## src/rtl/intr_pkg.sv

```systemverilog
// Shared types, sizes and helpers for the interrupt acknowledge controller.
package intr_pkg;

  localparam int N_SRC = 8;
  localparam int VEC_W = 3;

  typedef enum logic [1:0] {
    IDLE    = 2'd0,
    REQ     = 2'd1,
    SERVICE = 2'd2
  } state_e;

  // Turn a source index back into a one-hot source mask.
  function automatic logic [N_SRC-1:0] onehot_dec(input logic [VEC_W-1:0] vec);
    onehot_dec      = '0;
    onehot_dec[vec] = 1'b1;
  endfunction

endpackage

```

## src/rtl/priority_sel.sv

```systemverilog
// Highest-index-wins encoder over the eligible source set.
module priority_sel
  import intr_pkg::*;
(
  input  logic [N_SRC-1:0] elig_i,
  output logic             any_o,
  output logic [VEC_W-1:0] vec_o
);

  // Scan upward so the last (highest) set bit overrides lower ones.
  always_comb begin
    vec_o = '0;
    for (int i = 0; i < N_SRC; i++) begin
      if (elig_i[i]) vec_o = VEC_W'(i);
    end
    any_o = |elig_i;
  end

endmodule

```

## src/rtl/intr_ack_ctrl.sv

```systemverilog
// Single-level interrupt controller: latches source events, presents the
// highest-priority pending source to the core over a req/ack handshake and
// tracks the in-service source until end-of-interrupt.
module intr_ack_ctrl
  import intr_pkg::*;
#(
  parameter int EDGE_MODE = 1
) (
  input  logic             clk,
  input  logic             rst_n,
  input  logic [N_SRC-1:0] irq_src,
  input  logic [N_SRC-1:0] irq_mask,
  input  logic             ena,
  output logic             intr_req,
  output logic [VEC_W-1:0] intr_vec,
  input  logic             intr_ack,
  input  logic             eoi,
  output logic [N_SRC-1:0] irq_clr,
  output logic [N_SRC-1:0] in_service,
  output logic             busy
);

  state_e             state_q, state_d;
  logic [N_SRC-1:0]   src_q;
  logic [N_SRC-1:0]   pending_q, pending_d;
  logic [N_SRC-1:0]   inService_q, inService_d;
  logic [N_SRC-1:0]   irqClr_q, irqClr_d;
  logic               req_q, req_d;
  logic [VEC_W-1:0]   vec_q, vec_d;

  logic [N_SRC-1:0]   pending;
  logic [N_SRC-1:0]   elig;
  logic [N_SRC-1:0]   ackClr;
  logic               winAny;
  logic [VEC_W-1:0]   winVec;

  // Level mode bypasses the latch entirely; edge mode uses the sticky bits.
  assign pending = (EDGE_MODE != 0) ? pending_q : irq_src;

  // The source already in service cannot be re-requested until its eoi.
  assign elig = ena ? (pending & irq_mask & ~inService_q) : '0;

  priority_sel u_priority_sel (
    .elig_i (elig),
    .any_o  (winAny),
    .vec_o  (winVec)
  );

  // Handshake FSM plus pending bookkeeping; a new edge beats an ack clear.
  always_comb begin
    state_d     = state_q;
    req_d       = req_q;
    vec_d       = vec_q;
    inService_d = inService_q;
    irqClr_d    = '0;
    ackClr      = '0;
    case (state_q)
      IDLE: begin
        if (winAny) begin
          vec_d   = winVec;
          req_d   = 1'b1;
          state_d = REQ;
        end
      end
      REQ: begin
        if (intr_ack) begin
          ackClr      = onehot_dec(vec_q);
          inService_d = ackClr;
          irqClr_d    = ackClr;
          req_d       = 1'b0;
          state_d     = SERVICE;
        end else if (!ena || !irq_mask[vec_q]) begin
          req_d   = 1'b0;
          state_d = IDLE;
        end
      end
      SERVICE: begin
        if (eoi) begin
          inService_d = '0;
          state_d     = IDLE;
        end
      end
      default: begin
        req_d   = 1'b0;
        state_d = IDLE;
      end
    endcase
    pending_d = (pending_q & ~ackClr) | (irq_src & ~src_q);
  end

  // State and output registers, all cleared asynchronously.
  always_ff @(posedge clk or negedge rst_n) begin
    if (!rst_n) begin
      state_q     <= IDLE;
      src_q       <= '0;
      pending_q   <= '0;
      inService_q <= '0;
      irqClr_q    <= '0;
      req_q       <= 1'b0;
      vec_q       <= '0;
    end else begin
      state_q     <= state_d;
      src_q       <= irq_src;
      pending_q   <= pending_d;
      inService_q <= inService_d;
      irqClr_q    <= irqClr_d;
      req_q       <= req_d;
      vec_q       <= vec_d;
    end
  end

  assign intr_req   = req_q;
  assign intr_vec   = vec_q;
  assign irq_clr    = irqClr_q;
  assign in_service = inService_q;
  assign busy       = (state_q != IDLE);

endmodule

```

## config.mk

```make
export PLATFORM = asap7
export DESIGN_NAME = intr_ack_ctrl
export DESIGN_NICKNAME = d
export VERILOG_FILES = /design/src/rtl/intr_pkg.sv /design/src/rtl/priority_sel.sv /design/src/rtl/intr_ack_ctrl.sv
export SDC_FILE = /design/constraint.sdc
export NUM_CORES = 1
export LEC_CHECK = 0
export BUFFER_PORTS_ARGS = -buffer_cell BUFx2_ASAP7_75t_R
export CAP_MARGIN = 5
export CORE_MARGIN = 1
export CORE_UTILIZATION = 49
export CORNER = BC
export DETAILED_ROUTE_END_ITERATION = 6
export PLACE_DENSITY = 0.81
export SYNTH_ARGS = -nofsm -noshare
export SYNTH_HDL_FRONTEND = slang
export SYNTH_SLANG_ARGS = --single-unit
```

## constraint.sdc

```tcl
# times in ps, capacitances in fF
create_clock -name clk -period 170 [get_ports clk]
set_input_delay 25.5 -clock clk [delete_from_list [all_inputs] [get_ports clk]]
set_output_delay 25.5 -clock clk [all_outputs]
set_load 1 [all_outputs]
```

==> results by stage, run 1 <==
Outcome:
- The run finished, with violations left.
- The final reports fail on negative setup slack.

Global route:
- The global-route congestion overflow total is 0.
- In the global route stage, overall resource usage came out at 0.07994.
- The pin count of the biggest net entering global routing is 39.
- The first global-routing pass estimated 861 um of wire.
- The via count of the first global-routing pass came to 1872.

Synthesis:
- The total of warnings raised by yosys is 1.
- The netlist area before placement is 25.08 um^2.
- The gate count of the mapped netlist is 164.
- In this run, synthesis produced a sequential element count of 38.
- The number of different library cells used by synthesis comes to 25.
- The mean post-synth cell area is 0.1529 um^2.
- The sequential-to-total area share from yosys stat is 0.5744.

Critical path:
- The data required time of the critical path is 205 ps.
- In this design, the stage delay of the slowest critical-path cell is 46 ps.
- At the worst endpoint, the arrival time is 215 ps.
- The worst setup path is captured at a register.
- The launching element type of the critical path is a register.
- The category of the critical setup timing path is reg2reg.
- The signal on the critical path passes through AND2x2 > AO33x2 > OR5x1 > AO22x1 > AO21x2.
- Along the worst path, the maximum fanout reaches 5.
- The number of cells on the worst reg-to-reg path is 5.
- The cell with the biggest individual delay on the critical path is DFFASRHQNx1_ASAP7_75t_R.

Clock network:
- In this run, CTS created clock tree buffers numbering 5.
- The register clock-pin slew on the reported worst setup and hold paths is 27 ps.
- TritonCTS built the clock tree.
- The clock latency on the worst-skew pair is 39 ps.
- The number of H-tree levels is 2.
- The master cell of the clock root buffer is BUFx2_ASAP7_75t_R.
- The number of sinks driven by the clock tree is 38.
- Counting along the longest clock path gives a buffer depth of 2.

Power:
- The combinational power share is 0.519.
- The cell-internal power is 0.8172 mW.
- Across the VDD grid, the largest voltage drop is 8124 uV.
- The leakage dissipation is 16.99 nW.
- In this run the power spent charging and discharging nets is 0.4716 mW.
- The clock network power share is 0.129.
- The net switching fraction of the power is 0.3659.
- The sequential group share of total power is 0.352.
- Power spread over the standard cell area amounts to 36440 nW/um^2.
- The overall power after layout is 1.289 mW.

Floorplanning:
- The overall die area is 83.78 um^2.
- From bottom edge to top edge, the die measures 9.153 um.
- The number of placement rows is 26.
- The number of top-level design ports is 42.
- The core region is 49.66 um^2.
- The width of the chip is 9.153 um.
- The initial utilization of the core area, before any placement, comes to 0.5050.

Detailed routing:
- The total wire length after detailed routing is 516 um.
- After detailed routing, the number of remaining DRC violations is 0.
- The detailed-route vias per instance is 5.635.
- The detailed-route via count is 1944.
- The routed design uses 49 um of M4 wire.
- The first-pass detailed-route iteration total is 2.
- The wire length on M3 is 251 um.
- The detail route stage leaves a number of antenna-violating nets equal to 0.
- The detailed router used layers up to and including M5.
- In the final routing, the length of wire on M2 measures 193 um.
- The detailed router finished its first iteration with 26 violations.
- Dividing the detail-routed wire length by the instance count gives 1.496 um.

STA:
- The final period demand of the worst path is 180.0 ps.
- Setup violations remaining at the end of the flow were counted as 3.
- The count of final max-slew check failures is 0.
- The final number of hold-violating endpoints was 0.
- Setup repair after global routing could not meet its margin everywhere.
- The headroom to the max-slew limit is 0.6158.
- The achievable frequency is 5556 MHz.
- The portion of the clock cycle consumed by the worst path in the final layout is 1.059.
- The final worst setup slack is -9.983 ps.
- For the pin with the worst max-slew slack, the measured transition is 122.9 ps.
- Across the routed clock network, the largest skew measured is 4.236 ps.

Placed design:
- Prior to clock tree synthesis, the placed netlist has a worst setup slack of -15.20 ps.
- Detailed placement finished with a half-perimeter wire length of 416.9 um.
- The count of buffers from port buffering is 41.
- The congestion estimate from routability-driven global placement came to 0.5038.

Layout:
- The repair_antennas step left the layout with diodes totalling 0.
- In the final layout, the share of cells above drive strength 1 is 0.4061.
- In the layout the commonest cells are BUFx2_ASAP7_75t_R, INVx1_ASAP7_75t_R, DFFASRHQNx1_ASAP7_75t_R, TIEHIx1_ASAP7_75t_R, BUFx3_ASAP7_75t_R.
- The final net count is 313.
- The area growth from synthesis to layout is 41.04%.
- The library cell used most frequently in the layout, excluding fill and tap cells, is BUFx2_ASAP7_75t_R.

Hold path:
- The worst hold path belongs to the class in2async.

Job:
- Across the run, the number of max-cap violations was 0.
==> synth_stat cells <==
cell type | number | area [um^2]
INVx1_ASAP7_75t_R | 41 | 1.793
DFFASRHQNx1_ASAP7_75t_R | 38 | 14.41
AND2x2_ASAP7_75t_R | 16 | 1.400
NAND2x1_ASAP7_75t_R | 11 | 0.9623
AO22x1_ASAP7_75t_R | 9 | 1.181
OAI21x1_ASAP7_75t_R | 9 | 1.050
AO21x1_ASAP7_75t_R | 8 | 0.6998
AND3x1_ASAP7_75t_R | 6 | 0.5249
AND4x1_ASAP7_75t_R | 3 | 0.3062
AO32x1_ASAP7_75t_R | 3 | 0.3499
AO33x2_ASAP7_75t_R | 3 | 0.4374
NOR2x1_ASAP7_75t_R | 3 | 0.2624
AO221x1_ASAP7_75t_R | 2 | 0.2916
AND2x4_ASAP7_75t_R | 1 | 0.1458
AO21x2_ASAP7_75t_R | 1 | 0.1021
AOI211x1_ASAP7_75t_R | 1 | 0.1750
AOI21x1_ASAP7_75t_R | 1 | 0.1166
BUFx2_ASAP7_75t_R | 1 | 0.07290
BUFx6f_ASAP7_75t_R | 1 | 0.1458
NAND3x1_ASAP7_75t_R | 1 | 0.1604
OA21x2_ASAP7_75t_R | 1 | 0.1021
OA33x2_ASAP7_75t_R | 1 | 0.1458
OR3x1_ASAP7_75t_R | 1 | 0.08748
OR5x1_ASAP7_75t_R | 1 | 0.1166
TIEHIx1_ASAP7_75t_R | 1 | 0.04374
==> per-stage QoR <==
step / instance area [um^2] / instances / utilization / setup TNS, ps / hold WS, ps
CTS: 35.17 / 343 / 0.7082 / -23.60 / 1.208
detailed placement: 33.34 / 319 / 0.6715 / -41.04 / 27.39
floorplan: 26.70 / 201 / - / -25.37 / 8.597
global placement: 33.34 / 319 / 0.6715 / -35.47 / 27.30
finish: 35.37 / 345 / 0.7123 / -24.93 / 6.090
global route: 35.37 / 345 / 0.7123 / -38.93 / 5.003
==> cells by family (layout without fill, tap and decap cells) <==
group	Yosys count	count (layout)	share of synthesized area
AO/OA/AOI/OAI	39	39	0.1855
other	1	38	0.001744
buffers and inverters	43	135	0.08023
AND/OR/NAND/NOR	43	43	0.1581
flip-flops	38	38	0.5744
==> registers in the layout (all words and copies together), names as in the netlist <==
name / flops
in_service: 8
irq_clr: 8
pending: 8
src_q: 8
intr_vec: 3
state_q: 2
intr_req: 1
==> timing repair <==
action | in CTS | in global routing
hold buffers | 16 | 1
setup buffers | 0 | 1
endpoints found under the hold margin | 15 | 1
gates resized for setup | 2 | 3
cloned | 0 | 0
pin swaps | 2 | 0
endpoints found under the setup margin | 5 | 5
==> final timing paths <==
kind / startpoint / to / slack, ps
worst max-delay path: in_service[2] / intr_req / -10
worst min-delay path: rst_n / irq_clr[3] / 6
worst max register to register: in_service[2] / intr_req / -10
worst min register to register: src_q[7] / pending[7] / 40
max in group asynchronous: rst_n / state_q[0] / 140
min in group clk: irq_src[6] / src_q[6] / 7
==> cell type report <==
class	instances	area (um^2)
Tie cell	38	1.662
Inverter	41	1.823
Timing Repair Buffer	86	6.707
Fill cell	297	14.29
Multi-Input combinational cell	82	8.675
Sequential cell	38	14.41
Tap cell	52	1.516
Clock buffer	7	0.5103
Clock inverter	1	0.07290
==> critical path, delay by kind of cell (launching register included) <==
| family | cells | cell delay (ps) |
|---|---|---|
| compound gates | 3 | 71 |
| simple gates | 2 | 58 |
| flops | 1 | 46 |
==> power groups by stage <==
| stage | combinational, mW | clock (mW) | sequential [mW] |
|---|---|---|---|
| after global routing | 0.701 | 0.178 | 0.459 |
| after global placement | 0.635 | 0 | 0.460 |
| after floorplan | 0.369 | 0 | 0.477 |
| final | 0.668 | 0.167 | 0.454 |
| after CTS | 0.656 | 0.168 | 0.454 |
| after detailed placement | 0.640 | 0 | 0.463 |
==> per-layer routing <==
layer / vias up / track usage
M2: 1064 / 0.1711
M3: 107 / 0.1575
M6: 0 / 0
M7: - / 0
M5: 0 / 0.03103
M4: 20 / 0.03209
M1: 753 / -
No activity file was read; power rests on OpenSTA's default activity.
==> run 2: changes to the inputs <==
Settings changed: CORE_ASPECT_RATIO set to 0.6.
==> run 2 against run 1 <==
The flow still finishes with violations (negative setup slack); wire length rose by 2.5%; cell count fell by 4.3%; sequential power rose by 0.9%; worst setup slack got worse by 3.0 ps; design area fell by 0.29%; fmax fell by 1.6%; worst hold slack got worse by 3.5 ps; sequential cell count did not move; sequential share of layout area rose by 0.12 points; non-clock buffer count fell by 3; critical path type unchanged.
==> results by stage, run 2 (synthesis gave the netlist of run 1 again) <==
Detailed routing:
- The post-detailed-route wirelength per cell was 1.603 um (was 1.496 um).
- The detailed-route vias per instance came to 5.991 (was 5.635).
- The detailed-route via count is 1977 (was 1944).
- The count of nets left with antenna violations after detail routing came to 0 (unchanged).
- The total wire length after detailed routing was 529 um (was 516 um).
- The DRC violations left is 0 (unchanged).
- The initial DRC count is 33 (was 26).
- The first-pass detailed-route iteration total is 3 (was 2).

Placed design:
- The placer congestion estimate is 0.5621 (was 0.5038).
- The placed wire-length estimate after detailed placement came to 407.9 um (was 416.9 um).
- The post-placement cell count came to 301 (was 319).
- The count of buffers from port buffering is 41 (unchanged).

Outcome:
- Violations in the final reports: negative setup slack (unchanged).
- Run status: finished with violations (unchanged).

Critical path:
- The total stage count of the critical path was 5 (unchanged).
- The cell with the biggest individual delay on the critical path is DFFASRHQNx1_ASAP7_75t_R (unchanged).
- Crit path cell chain: AND2x2 > AO33x2 > OR5x1 > NAND2x1 > OA21x2 (was AND2x2 > AO33x2 > OR5x1 > AO22x1 > AO21x2).
- The launching element type of the critical path is a register (unchanged).
- The data arrival time of the critical path is 209 ps (was 215 ps).
- The endpoint type of the worst setup path is a register (unchanged).
- The category of cells accounting for the largest share of critical-path delay is simple AND/OR/NAND/NOR gates (was compound AO/OA/AOI/OAI gates).
- The category of the critical setup timing path is reg2reg (unchanged).
- The largest stage delay on the critical path is 47 ps (was 46 ps).
- The depth of the most critical reg-to-reg path was 5 (unchanged).
- The biggest fanout along the worst timing path is 5 (unchanged).
- The data required time of the critical path was 196 ps (was 205 ps).
- The count of buffering cells on the critical path with inverters included is 0 (unchanged).

Global route:
- The global-route congestion overflow total is 0 (unchanged).
- The pin count of the biggest net entering global routing is 39 (unchanged).
- The aggregate global-route resource usage was 0.07961 (was 0.07994).
- The global-route wire length before repair is 849 um (was 861 um).
- The via count of the first global-routing pass was 1824 (was 1872).

Clock network:
- The number of H-tree levels is 2 (unchanged).
- The register clock-pin slew on the reported worst setup and hold paths is 25 ps (was 27 ps).
- The number of sinks driven by the clock tree is 38 (unchanged).
- The master cell of the clock root buffer is BUFx2_ASAP7_75t_R (unchanged).
- The clock latency on the worst-skew pair is 38 ps (was 39 ps).
- The CTS tree is done (unchanged).
- The CTS buffer count is 5 (unchanged).
- The number of buffers on the longest clock path is 2 (unchanged).

STA:
- The actual transition at the worst max-transition pin is 123.5 ps (was 122.9 ps).
- The headroom to the max-slew limit is 0.6142 (was 0.6158).
- The final worst setup slack came to -12.98 ps (was -9.983 ps).
- The count of final max-slew check failures is 0 (unchanged).
- The achievable frequency is 5465 MHz (was 5556 MHz).
- The setup-violating endpoint count in the final report is 3 (unchanged).
- The setup TNS is -34.80 ps (was -24.93 ps).
- The final period demand of the worst path is 183.0 ps (was 180.0 ps).
- The clock skew after layout is 3.090 ps (was 4.236 ps).
- RSZ-0062 raised after global routing: yes (unchanged).
- The final number of hold-violating endpoints is 0 (unchanged).
- The portion of the clock cycle consumed by the worst path in the final layout is 1.076 (was 1.059).

Floorplanning:
- The number of top-level design ports is 42 (unchanged).
- The initial cell density of the core is 0.5059 (was 0.5050).
- The overall die area is 84.72 um^2 (was 83.78 um^2).
- The number of placement rows was 20 (was 26).
- The area of the core is 49.57 um^2 (was 49.66 um^2).
- The height of the chip is 7.541 um (was 9.153 um).
- The width of the chip came to 11.24 um (was 9.153 um).

Power:
- The power density normalized to cell area is 38060 nW/um^2 (was 36440 nW/um^2).
- The maximum ir drop on the vdd rail was 14210 uV (was 8124 uV).
- The overall power after layout is 1.342 mW (was 1.289 mW).
- The leakage dissipation was 17.64 nW (was 16.99 nW).

Layout:
- Commonest non-fill, non-tap cells in the layout: BUFx2_ASAP7_75t_R, INVx1_ASAP7_75t_R, DFFASRHQNx1_ASAP7_75t_R, TIEHIx1_ASAP7_75t_R, BUFx3_ASAP7_75t_R (unchanged).
- The post-route core utilization is 0.7115 (was 0.7123).
- The number of antenna cells inserted came to 0 (unchanged).
- The fill cell total of the finished layout is 289 (was 297).
- The area growth from synthesis to layout was 40.64% (was 41.04%).
- The fraction of final layout cells sized beyond drive strength 1 is 0.4034 (was 0.4061).
- The final net count is 310 (was 313).
- The most common library cell in the layout ignoring fill and taps was BUFx2_ASAP7_75t_R (unchanged).
- The count of placed standard cells in the final layout, fillers left out is 330 (was 345).

Job:
- The number of maximum-capacitance constraint violations came to 0 (unchanged).

Hold path:
- The worst min-delay path class is in2reg (was in2async).
- The depth of the worst hold-timing path is 3.
-- run 2: worst paths after layout --
check / from / endpoint / slack (ps)
max in group asynchronous: rst_n / in_service[7] / 138
worst max register to register: in_service[3] / intr_vec[0] / -13
worst min-delay path: eoi / state_q[1] / 3
worst max-delay path: in_service[3] / intr_vec[0] / -13
worst min register to register: src_q[3] / pending[3] / 39
min in group asynchronous: rst_n / src_q[0] / 5
-- run 2: tightest hold or removal path, cell delays in order --
cell	delay [ps]
BUFx2_ASAP7_75t_R	11
INVx1_ASAP7_75t_R	5
AO21x1_ASAP7_75t_R	14
-- run 2: what timing repair did --
action	4_1_cts	5_1_grt
setup buffers	2	3
gates resized for setup	1	7
hold endpoints to repair	15	0
hold buffers	16	0
pin swaps	3	2
setup endpoints to repair	4	9
-- run 2: where the power goes --
group	total (mW)	leakage, nW	internal, mW	switching (mW)
logic	0.664	12.7	0.354	0.310
registers	0.458	4.33	0.403	0.0550
clock network	0.220	0.641	0.113	0.107
-- run 2: layout make-up --
| cell class | count | area [um^2] | area share |
|---|---|---|---|
| Clock buffer | 8 | 0.8456 | 0.02398 |
| Inverter | 41 | 1.823 | 0.05167 |
| Multi-Input combinational cell | 82 | 8.690 | 0.2464 |
| Sequential cell | 38 | 14.41 | 0.4084 |
| Tap cell | 40 | 1.166 | 0.03307 |
| Tie cell | 38 | 1.662 | 0.04713 |
| Timing Repair Buffer | 83 | 6.678 | 0.1893 |
-- run 2: metal layers --
metal  wire length (um)  vias up  global-route usage  share of wire
M7                    0        -                   0              0
M6                    0        0                   0              0
M5                   15        0             0.02302          0.028
M4                   74       27             0.03859           0.14
M3                  240      140              0.1463           0.45
M2                  199     1063              0.1873           0.38
M1                    -      747                   -              -
-- run 2: through the flow --
step | hold WS [ps] | cell area [um^2] | worst slack, ps
after floorplan | 8.597 | 26.70 | -10.81
after global placement | 27.42 | 32.59 | -10.05
after detailed placement | 27.59 | 32.59 | -13.03
after CTS | 2.053 | 34.83 | -9.768
after global routing | 0.1345 | 35.27 | -13.96
final | 2.553 | 35.27 | -12.98
==> run 3: changes to the inputs <==
Settings changed: ABC_AREA set to 1, CORE_UTILIZATION 49 to 50.
==> run 3 against run 2 <==
The flow now finishes without violations; design area increased by 1.9%; non-clock buffer count decreased by 10; wire length down 6.4%; synthesized cell count rose by 10%; sequential power is 1% higher; via count fell by 4.4%; global-route usage decreased by 0.67 points; critical path depth is 3 higher; sequential share of layout area is 0.75 points lower; worst setup slack improved by 17 ps; largest cell class unchanged; largest power group unchanged.
==> results by stage, run 3 <==
STA:
- The headroom to the max-slew limit is 0.6057 (was 0.6142).
- The setup TNS is 0 ps (was -34.80 ps).
- The setup-violating endpoint count in the final report came to 0 (was 3).
- The count of final max-slew check failures is 0 (unchanged).
- The portion of the clock cycle consumed by the worst path in the final layout is 0.9790 (was 1.076).
- RSZ-0062 raised after global routing: yes (unchanged).
- The clock skew after layout is 3.615 ps (was 3.090 ps).
- The final number of hold-violating endpoints is 0 (unchanged).
- The final period demand of the worst path came to 166.4 ps (was 183.0 ps).
- The achievable frequency came to 6008 MHz (was 5465 MHz).
- The actual transition at the worst max-transition pin came to 126.2 ps (was 123.5 ps).
- The final worst setup slack came to 3.564 ps (was -12.98 ps).

Synthesis:
- The async set or reset register ratio after synthesis came to 1.000 (unchanged).
- Synth top area cells: DFFASRHQNx1_ASAP7_75t_R, NAND2x1_ASAP7_75t_R, INVx1_ASAP7_75t_R (was DFFASRHQNx1_ASAP7_75t_R, INVx1_ASAP7_75t_R, AND2x2_ASAP7_75t_R).
- The distinct cell type count after synthesis is 23 (was 25).
- The leading cell type by number of instances after synthesis is INVx1_ASAP7_75t_R (unchanged).
- The synthesis-stage register bit count is 38 (unchanged).
- The mean post-synth cell area is 0.1491 um^2 (was 0.1529 um^2).
- The predominant post-synthesis flop cell is DFFASRHQNx1_ASAP7_75t_R (unchanged).
- The gate count of the mapped netlist is 181 (was 164).
- The sequential-to-total area share from yosys stat is 0.5338 (was 0.5744).
- The cell accounting for the most synthesized area is DFFASRHQNx1_ASAP7_75t_R (unchanged).
- The netlist area before placement is 26.99 um^2 (was 25.08 um^2).
- The fraction of post-synthesis cell area in the top cell type by area is 0.5338 (was 0.5744).
- The total of warnings raised by yosys is 1 (unchanged).
- Top post-synthesis cells by count: INVx1_ASAP7_75t_R, DFFASRHQNx1_ASAP7_75t_R, NAND2x1_ASAP7_75t_R (was INVx1_ASAP7_75t_R, DFFASRHQNx1_ASAP7_75t_R, AND2x2_ASAP7_75t_R).

Critical path:
- The endpoint type of the worst setup path was a register (unchanged).
- The launching element type of the critical path is a register (unchanged).
- The count of buffering cells on the critical path with inverters included was 1 (was 0).
- The data required time of the critical path is 198 ps (was 196 ps).
- The data arrival time of the critical path is 194 ps (was 209 ps).
- The category of the critical setup timing path was reg2reg (unchanged).
- The biggest fanout along the worst timing path was 4 (was 5).
- Crit path cell chain: BUFx3 > NOR2x1 > NAND3x1 > NAND2x1 > OAI21x1 > NAND2x1 > OAI21x1 > NAND2x1 (was AND2x2 > AO33x2 > OR5x1 > NAND2x1 > OA21x2).
- By instance count, the cell type seen most on the critical path is NAND2x1_ASAP7_75t_R.
- The cell with the biggest individual delay on the critical path is DFFASRHQNx1_ASAP7_75t_R (unchanged).
- The category of cells accounting for the largest share of critical-path delay is flip-flops (was simple AND/OR/NAND/NOR gates).
- The largest stage delay on the critical path is 58 ps (was 47 ps).

Power:
- The leakage dissipation came to 17.68 nW (was 17.64 nW).
- The maximum ir drop on the vdd rail is 15640 uV (was 14210 uV).
- The power density normalized to cell area was 37940 nW/um^2 (was 38060 nW/um^2).

Layout:
- The number of antenna cells inserted is 0 (unchanged).
- The fill cell total of the finished layout is 270 (was 289).
- The area of combinational cells with multiple inputs is 10.32 um^2 (was 8.690 um^2).
- The design area is 35.93 um^2 (was 35.27 um^2).
- The fraction of final layout cells sized beyond drive strength 1 is 0.3581 (was 0.4034).
- The count of placed standard cells in the final layout, fillers left out is 336 (was 330).
- The final net count is 316 (was 310).
- The most common library cell in the layout ignoring fill and taps is BUFx2_ASAP7_75t_R (unchanged).
- Commonest non-fill, non-tap cells in the layout: BUFx2_ASAP7_75t_R, INVx1_ASAP7_75t_R, DFFASRHQNx1_ASAP7_75t_R, TIEHIx1_ASAP7_75t_R, NAND2x1_ASAP7_75t_R (was BUFx2_ASAP7_75t_R, INVx1_ASAP7_75t_R, DFFASRHQNx1_ASAP7_75t_R, TIEHIx1_ASAP7_75t_R, BUFx3_ASAP7_75t_R).
- The area growth from synthesis to layout came to 33.12% (was 40.64%).
- The sequential cell area in the final layout is 14.41 um^2 (unchanged).

Detailed routing:
- The post-detailed-route wirelength per cell was 1.473 um (was 1.603 um).
- The initial DRC count is 31 (was 33).
- The detailed-route via count is 1890 (was 1977).
- The first-pass detailed-route iteration total came to 2 (was 3).
- The detailed-route vias per instance came to 5.625 (was 5.991).
- The DRC violations left is 0 (unchanged).
- The count of nets left with antenna violations after detail routing is 0 (unchanged).
- The total wire length after detailed routing came to 495 um (was 529 um).

Global route:
- The global-route wire length before repair is 817 um (was 849 um).
- The via count of the first global-routing pass is 1793 (was 1824).
- The global-route congestion overflow total is 0 (unchanged).
- The aggregate global-route resource usage is 0.07295 (was 0.07961).
- The pin count of the biggest net entering global routing is 39 (unchanged).

Floorplanning:
- The number of top-level design ports came to 42 (unchanged).
- The initial cell density of the core is 0.5289 (was 0.5059).
- The area of the core came to 51.03 um^2 (was 49.57 um^2).
- The number of placement rows is 20 (unchanged).
- The width of the chip is 11.48 um (was 11.24 um).
- The height of the chip came to 7.690 um (was 7.541 um).
- The overall die area was 88.31 um^2 (was 84.72 um^2).

Clock network:
- The CTS tree is done (unchanged).
- The number of sinks driven by the clock tree came to 38 (unchanged).
- The clock latency on the worst-skew pair is 39 ps (was 38 ps).
- The register clock-pin slew on the reported worst setup and hold paths is 25 ps (about the same).
- The CTS buffer count is 5 (unchanged).
- The number of H-tree levels was 2 (unchanged).
- The number of buffers on the longest clock path is 2 (unchanged).
- The master cell of the clock root buffer is BUFx2_ASAP7_75t_R (unchanged).

Placed design:
- The placed wire-length estimate after detailed placement is 380.2 um (was 407.9 um).
- The post-place setup slack is -2.193 ps (was -13.03 ps).
- The area of placed instances is 33.48 um^2 (was 32.59 um^2).
- The post-placement cell count is 309 (was 301).
- The placer congestion estimate is 0.5327 (was 0.5621).
- The count of buffers from port buffering is 41 (unchanged).

Hold path:
- The worst min-delay path class is in2reg (unchanged).

Outcome:
- Run status: finished, final reports clean (was finished with violations).

Job:
- The number of maximum-capacitance constraint violations is 0 (unchanged).
[run 3: changes by cell type in the layout (fill, tap and decap cells not counted), moves of 9 or more]
cell                 delta
BUFx3_ASAP7_75t_R      -10
NAND2x1_ASAP7_75t_R    +12
AND2x2_ASAP7_75t_R     -14
NOR2x1_ASAP7_75t_R      +9
[run 3: logic make-up after synthesis]
family / synth area share
buffers and inverters: 0.08482
flip-flops: 0.5338
other: 0.001621
AND/OR/NAND/NOR: 0.2701
AO/OA/AOI/OAI: 0.1097
[run 3: routing by layer]
layer  wire length [um]  vias to the layer above  GRT usage  part of all wire
M7                    0                        -          0                 0
M2                  209                     1021     0.1764              0.42
M5                   18                        0    0.02360             0.036
M1                    -                      736          -                 -
M4                   52                       23    0.02873              0.11
M3                  214                      110     0.1314              0.43
M6                    0                        0          0                 0
[run 3: worst register-to-register path: stages, from the launching register on]
cell and delay (ps):
DFFASRHQNx1_ASAP7_75t_R 58, BUFx3_ASAP7_75t_R 23, NOR2x1_ASAP7_75t_R 13, NAND3x1_ASAP7_75t_R 11, NAND2x1_ASAP7_75t_R 11, OAI21x1_ASAP7_75t_R 11
NAND2x1_ASAP7_75t_R 13, OAI21x1_ASAP7_75t_R 9, NAND2x1_ASAP7_75t_R 9
[run 3: path summary, 6_finish.rpt]
path | startpoint | depth (start not counted) | endpoint | slack [ps]
setup reg to reg | intr_vec[1] | 8 | intr_req | 4
max in group asynchronous | rst_n | 1 | src_q[0] | 139
setup / recovery | intr_vec[1] | 8 | intr_req | 4
hold reg to reg | src_q[7] | 1 | pending[7] | 40
hold / removal | eoi | 3 | state_q[1] | 3
min in group asynchronous | rst_n | 1 | state_q[0] | 4
[run 3: final cells by class]
| class | count | area share |
|---|---|---|
| inverter | 42 | 0.05276 |
| sequential | 38 | 0.4010 |
| tie | 38 | 0.04627 |
| multi-input combinational | 97 | 0.2873 |
| clock buffer | 8 | 0.02354 |
| timing repair buffer | 73 | 0.1567 |
| tap | 40 | 0.03247 |
[run 3: stage by stage]
step	total power, mW	util	hold WS, ps
floorplan	0.9079	-	8.597
global route	1.412	0.7040	1.658
detailed placement	1.109	0.6560	27.62
global placement	1.100	0.6560	27.52
CTS	1.360	0.7029	2.286
finish	1.363	0.7040	2.663
[run 3: what timing repair did]
action | 4_1_cts | 5_1_grt
hold endpoints to repair | 17 | 0
setup buffers | 2 | 1
setup endpoints to repair | 3 | 8
pin swaps | 0 | 3
gates cloned | 0 | 0
hold buffers | 17 | 0
gates resized for setup | 2 | 4
[run 3: report_power, final]
group,switching (mW),internal [mW]
combinational,0.358,0.319
sequential,0.0633,0.401
clock,0.109,0.113
total,0.531,0.832
